File: config.mk
export PLATFORM = asap7
export DESIGN_NAME = cadder_seq_ctrl
export DESIGN_NICKNAME = d
export VERILOG_FILES = /design/src/rtl/cadder_seq_ctrl.sv
export SDC_FILE = /design/constraint.sdc
export NUM_CORES = 1
export LEC_CHECK = 0
export ABC_AREA = 1
export BUFFER_PORTS_ARGS = -buffer_cell BUFx2_ASAP7_75t_R
export CAP_MARGIN = 40
export CORE_UTILIZATION = 50
export CORNER = BC
export DETAILED_ROUTE_END_ITERATION = 8
export PLACE_DENSITY = 0.75
export SETUP_SLACK_MARGIN = 15.0
export SLEW_MARGIN = 40
export SYNTH_ARGS = -nofsm -noshare
export SYNTH_HDL_FRONTEND = slang
export SYNTH_SLANG_ARGS = --single-unit
File: constraint.sdc
# times in ps, capacitances in fF
create_clock -name clk -period 230 [get_ports clk]
set_input_delay 23 -clock clk [delete_from_list [all_inputs] [get_ports clk]]
set_output_delay 23 -clock clk [all_outputs]
set_load 1 [all_outputs]
File: src/rtl/cadder_seq_ctrl.sv
`default_nettype none
// ============================================================================
//  Module      : cadder_seq_ctrl
//  Description : Sequencer for the NOPS-operand carry-save adder. Gathers
//                one operand per beat into a registered operand bank that
//                drives the external adder. After the last operand it waits
//                SETTLE_CYC cycles for the adder tree, then captures the sum
//                and offers it on a valid/ready result port.
//                Optional feature macro: CADDER_CTRL_FLUSH_EN adds a flush
//                input that closes a partially filled frame early.
//  Revision    : 1.0 - initial release
// ============================================================================
module cadder_seq_ctrl #(
  parameter int WIDTH      = 8,
  parameter int NOPS       = 8,
  parameter int SETTLE_CYC = 2
) (
  input  logic                       clk,
  input  logic                       rst,
  input  logic                       in_valid,
  output logic                       in_ready,
  input  logic [WIDTH-1:0]           in_data,
`ifdef CADDER_CTRL_FLUSH_EN
  input  logic                       flush,
`endif
  output logic [WIDTH*NOPS-1:0]      add_ops,
  input  logic [WIDTH-1:0]           add_sum,
  output logic                       out_valid,
  input  logic                       out_ready,
  output logic [WIDTH-1:0]           out_sum,
  output logic [$clog2(NOPS+1)-1:0]  out_count,
  output logic                       busy
);

  // Index/count width holds 0..NOPS; the index parks at NOPS while settling.
  localparam int c_idx_w = $clog2(NOPS + 1);
  localparam int c_cnt_w = $clog2(SETTLE_CYC + 1);
  localparam logic [c_idx_w-1:0] c_last_idx = c_idx_w'(NOPS - 1);

  typedef enum logic [1:0] {
    S_FILL   = 2'd0,
    S_SETTLE = 2'd1,
    S_OUT    = 2'd2
  } state_t;

  state_t               r_state;
  logic [c_idx_w-1:0]   r_idx;
  logic [c_cnt_w-1:0]   r_cnt;
  logic [WIDTH-1:0]     r_slot [NOPS];
  logic [WIDTH-1:0]     r_out_sum;
  logic [c_idx_w-1:0]   r_out_count;
  logic                 r_out_valid;

  logic                 w_in_ready;
  logic                 w_accept;
  logic                 w_flush;
  logic                 w_flush_go;
  logic                 w_frame_end;
  logic [c_idx_w-1:0]   w_fill_count;

`ifdef CADDER_CTRL_FLUSH_EN
  assign w_flush = flush;
`else
  assign w_flush = 1'b0;
`endif

  // Ready only while filling; reset masks it so nothing is taken during reset.
  assign w_in_ready   = (r_state == S_FILL) & ~rst;
  assign w_accept     = in_valid & w_in_ready;

  // Operands held after this edge, including a beat accepted right now.
  assign w_fill_count = r_idx + c_idx_w'(w_accept);

  // A flush only closes a frame that holds (or is just receiving) an operand.
  assign w_flush_go   = (r_state == S_FILL) & w_flush &
                        ((r_idx != '0) | w_accept);
  assign w_frame_end  = (w_accept & (r_idx == c_last_idx)) | w_flush_go;

  // Sequencer: operand collection, settle wait, result hand-off.
  always_ff @(posedge clk) begin
    if (rst) begin
      r_state     <= S_FILL;
      r_idx       <= '0;
      r_cnt       <= '0;
      r_out_sum   <= '0;
      r_out_count <= '0;
      r_out_valid <= 1'b0;
      for (int k = 0; k < NOPS; k++) begin
        r_slot[k] <= '0;
      end
    end else begin
      case (r_state)
        S_FILL: begin
          if (w_accept) begin
            for (int k = 0; k < NOPS; k++) begin
              if (r_idx == c_idx_w'(k)) begin
                r_slot[k] <= in_data;
              end
            end
            r_idx <= w_fill_count;
          end
          if (w_frame_end) begin
            r_cnt       <= c_cnt_w'(SETTLE_CYC);
            r_out_count <= w_fill_count;
            r_state     <= S_SETTLE;
          end
        end

        S_SETTLE: begin
          // The bank has been stable since the closing edge; sample the
          // adder once its tree has had SETTLE_CYC cycles to resolve.
          r_cnt <= r_cnt - c_cnt_w'(1);
          if (r_cnt == c_cnt_w'(1)) begin
            r_out_sum   <= add_sum;
            r_out_valid <= 1'b1;
            r_state     <= S_OUT;
          end
        end

        S_OUT: begin
          // Clearing the bank here means unwritten slots of the next frame
          // read zero, which is what a short (flushed) frame relies on.
          if (out_ready) begin
            r_out_valid <= 1'b0;
            r_idx       <= '0;
            r_state     <= S_FILL;
            for (int k = 0; k < NOPS; k++) begin
              r_slot[k] <= '0;
            end
          end
        end

        default: begin
          r_state <= S_FILL;
        end
      endcase
    end
  end

  // Flatten the operand bank onto the adder bus, slot k at [k*WIDTH +: WIDTH].
  generate
    for (genvar g = 0; g < NOPS; g++) begin : g_pack
      assign add_ops[g*WIDTH +: WIDTH] = r_slot[g];
    end
  endgenerate

  assign in_ready  = w_in_ready;
  assign out_valid = r_out_valid;
  assign out_sum   = r_out_sum;
  assign out_count = r_out_count;
  assign busy      = (r_state != S_FILL) | (r_idx != '0);

endmodule
`default_nettype wire

## Word level (Yosys, flattened, before mapping)

Memory sizes are Yosys's and may differ from the RTL's.
Index checks and enable logic that the tools add are counted.

- Output and inout bits: 79
- Memories: 1
- Bits in writable memories: 64
- Register bits: 21

- Multiplexer cells: 74
- Bitwise logic cells: 21
- Eq/ne operators: 14
- Reduce and logical (&&, ||, !) cells: 13
- Add/subtract/negate cells: 2

Memories:

| name | words | width | rd ports | clocked after memory_dff | wr ports | RTL line | RTL |
|---|---|---|---|---|---|---|---|
| r_slot | 8 | 8 | 8 | 0 | 8 | 49 | `logic [WIDTH-1:0] r_slot [NOPS];` |

Operator list:

| operator | count |
|---|---|
| $mux 8 | 16 |
| $mux 1 | 48 |
| $or 1x1->1 | 17 |
| $eq 4x3->1 const B | 4 |
| $reduce_and 3->1 | 3 |
| $eq 4x2->1 const B | 2 |
| $mux 2 | 4 |
| $mux 4 | 2 |
| $pmux 4 s2 | 1 |
| $reduce_bool 2->1 | 4 |
| $ne 2x2->1 const B | 3 |
| $pmux 2 s3 | 1 |
| $reduce_and 2->1 | 3 |
| $add 4x1->4 | 1 |
| $eq 2x1->1 const B | 2 |
| $eq 4x1->1 const B | 1 |
| $logic_not 4->1 | 1 |
| $pmux 2 s2 | 1 |
| $reduce_bool 4->1 | 1 |
| $and 1x1->1 | 3 |
| $eq 2x2->1 const B | 1 |
| $logic_not 2->1 | 1 |
| $ne 2x1->1 const B | 1 |
| $pmux 1 s2 | 1 |
| 2 further kinds | 2 |

## Longest topological paths before layout

- Depth after elaboration: 9
- Mapped depth: 8
- Depth with buffers taken out: 7

## Least setup slack after synthesis

OpenSTA, ideal clock, no wires.

- Path kind: flip-flop to flip-flop
- From: reg r_state[1]
- To: reg r_state[1]
- Arrival: 183.8 ps
- Stages on the path, launching flop included: 8
- Period minus slack after synthesis: 198.9 ps
- Path slack: 31.1 ps
- Setup time: 15.0 ps
- Path through: DFFHQNx1 INVx1 NOR2x1 AND3x1 BUFx3 BUFx2 AO21x1 AND2x2

- Word-level cells in the longest chain between the ends: 6
- Elaborated cells on any way between the ends: 11
- Classes of those cells: eq/ne (5); mux (1); bitwise (3); reduce/logical (2)

Ends and longest elaborated chain:

| element | RTL line | RTL |
|---|---|---|
| from (decl) | 46 | `state_t r_state;` |
| from (signal assigned) | 82 | `r_state <= S_FILL;` |
| from (signal assigned) | 105 | `r_state <= S_SETTLE;` |
| from (signal assigned) | 116 | `r_state <= S_OUT;` |
| $logic_not 2->1 | 68, 92 |  |
| $and 1x1->1 | 68 | `assign w_in_ready = (r_state == S_FILL) & ~rst;` |
| $and 1x1->1 | 69 | `assign w_accept = in_valid & w_in_ready;` |
| $and 1x1->1 | 77 | `assign w_frame_end = (w_accept & (r_idx == c_last_idx)) \| w_flush_go;` |
| $ne 2x1->1 (no source line) | - |  |
| $reduce_and 3->1 (no source line) | - |  |

Several ways; a longest one is shown, not always the timed one.
A chain may end at the register's enable or synchronous reset.

==> metrics <==
clk sinks=85; count of final max-slew check failures=0; setup bufs post-CTS=0; FF+latch count, synth=85; Worst path max stage delay=59 ps; crit-path cells=INVx2 -> AND3x2 -> NAND2x2 -> INVx2 -> AOI21x1 -> OAI22x1; Sw Pwr=0.2502 mW; Worst Skew=3.999 ps; status=finished clean; Top cell by count, worst path=INVx2; Crit Path Class=register to register; Antenna Diode Count=0; input/output buffers=98; Max Clock Freq=4.937 GHz; worst setup slack after layout=27.47 ps; worst slew pin tran=67.07 ps; layout net count=568; Net Sw Frac=24.17%; Final Hold Vio Count=0; Crit-path slowest cell=DFFHQNx2; CTS tree=done; filler-free cell count of the finished design=628; Worst-path clk slew=28 ps; post-route minimum period=202.5 ps; via/cell ratio=6.100; gp weighted congestion=0.5357; wire length on M3=471 um; Crit. End Element=register; worst slack, placed=18.95 ps; Detail Placement HPWL=789.2 um; die area=155.6 um2; Routed WL per cell=1.648 um; ANT nets after route=0; wl on M2=410 um; Critical Path AT=238 ps; internal power=0.7850 mW; Core ar.=106.9 um2; Congestion Overflow GR=0; Final period util=88.06%; IO Count=99; H-tree levels=3; GRT Overall Usage=8.446%; P_leak=40.80 nW; Pwr Density=15,600 mW/mm2; syn nets=455; commonest non-fill, non-tap cells in the layout=118 x BUFx2, 108 x INVx1, 84 x DFFHQNx1; Root Buffer=BUFx2; ratio of cells with drive above 1 in the final layout=30.62%; CP Data Required Time=265 ps; average size of a mapped cell=0.1261 um2; crit-path max FO=9; DRT iter0 DRCs=93; Placed Instances=602; final wirelength=1035 um; Max-cap violations=0; first-pass GRT wire length=1677 um; M4 wire length=99 um; Worst-Skew Late Latency=48 ps; CTS buffer count=9; crit path launch type=register; commonest non-fill, non-tap cell in the layout=BUFx2; Combinational Power Share=8.1%; Sequential Power Share=54.9%; Worst VDD drop=6.170 mV; RSZ-0062 raised after global routing=no; Total Power=1.035 mW; Yosys cell types=25; Post-route DRC=0; Pre-antenna DRT Iters=4; Hold Crit Class=input pin to register; starting density of the core=51.28%; Seq/Total Area, Yosys=45.20%; Warnings, synthesis=1; Via Count=3,831; largest net degree at the start of global routing=20; Clk pwr share=37.0%; Die Wd=12.47 um; Die Ht=12.47 um; worst hold margin=5.437 ps; Total Neg Setup Slack=0 ps; cell count after synthesis=435; synthesized area=54.84 um2; final setup fails=0; vias in the first global route=3,710; Longest Clk Path Bufs=2; Layout area overhead=21.01%; Slew headroom=79.04%; placement row count=38
cell usage after synthesis, drive strengths merged:
cell type  instances  area, um2
INV              111      4.884
NOR3               1     0.1604
OA211              8     0.9331
NAND3              3     0.4811
AND4               2     0.2041
OA21               6     0.6124
OAI22             16      2.333
AOI21             14      1.633
NAND2             40      3.849
DFFHQN            85      24.79
OAI21             20      2.333
OR5                8     0.9331
AO21              28      2.449
AO22               1     0.1312
BUF               14      1.400
AND3               8     0.7144
NOR2              55      4.986
AND2               7     0.6124
AOI211             8      1.400
registers in the layout, summed over array words and instances (netlist names):
register	count
r_cnt	2
out_sum	8
out_valid	1
out_count	4
r_state	2
r_idx	4
r_slot	64
repair_timing:
item                                    4_1_cts  5_1_grt
hold buffers                                 11        0
endpoints found under the setup margin        0       38
gates resized for setup                       0        5
endpoints found under the hold margin        15        0
stage by stage:
step,util (%),instance area (um2)
global route,62.05,66.35
finish,62.05,66.35
global placement,59.30,63.41
floorplan,-,54.84
CTS,61.79,66.08
detailed placement,59.30,63.41
power groups by stage:
stage                     sequential (mW)  combinational [mW]  clock [mW]
after floorplan                     0.590              0.0566           0
after global placement              0.591              0.0793           0
after detailed placement            0.591              0.0796           0
after CTS                           0.569              0.0839       0.386
after global routing                0.569              0.0883       0.402
final                               0.569              0.0838       0.383
cell families after synthesis:
group	synth area share, %
DFF	45.20
buffers and inverters	11.46
AOI/OAI and AO/OA	21.56
and+or+nand+nor	21.78
metal layers:
layer | global-route usage (%) | part of all wire (%) | vias up
M2 | 19.32 | 40 | 1980
M3 | 15.76 | 46 | 210
M4 | 3.010 | 9.6 | 60
M1 | - | - | 1581
M7 | 0 | 0 | -
M5 | 3.573 | 5.1 | 0
M6 | 0 | 0 | 0
worst paths after layout:
check / startpoint / to / slack, ps / depth (start not counted)
setup reg to reg: r_state[1]$_SDFFE_PP0P_ / r_slot[0][26]$_SDFFCE_PN0P_ / 27 / 6
setup / recovery: r_state[1]$_SDFFE_PP0P_ / r_slot[0][26]$_SDFFCE_PN0P_ / 27 / 6
hold / removal: add_sum[4] / out_sum[4]$_SDFFE_PP0P_ / 5 / 4
hold reg to reg: r_slot[0][27]$_SDFFCE_PN0P_ / r_slot[0][27]$_SDFFCE_PN0P_ / 35 / 1
worst max-delay path: cells and delay by family (launching register included):
family	cells	cell delay [ps]
compound gates	2	44
buf+inv	2	37
flops	1	59
simple gates	2	47
area by class of cell:
cell class	instances	area [um2]
well taps	76	2.216
multi-input cells	225	24.01
clock inverters	1	0.07290
repair buffers	116	8.558
fillers	577	40.58
flip-flops and latches	85	24.80
inverters	111	4.899
clock buffers	14	1.793
(Power assumes the default switching activity.)
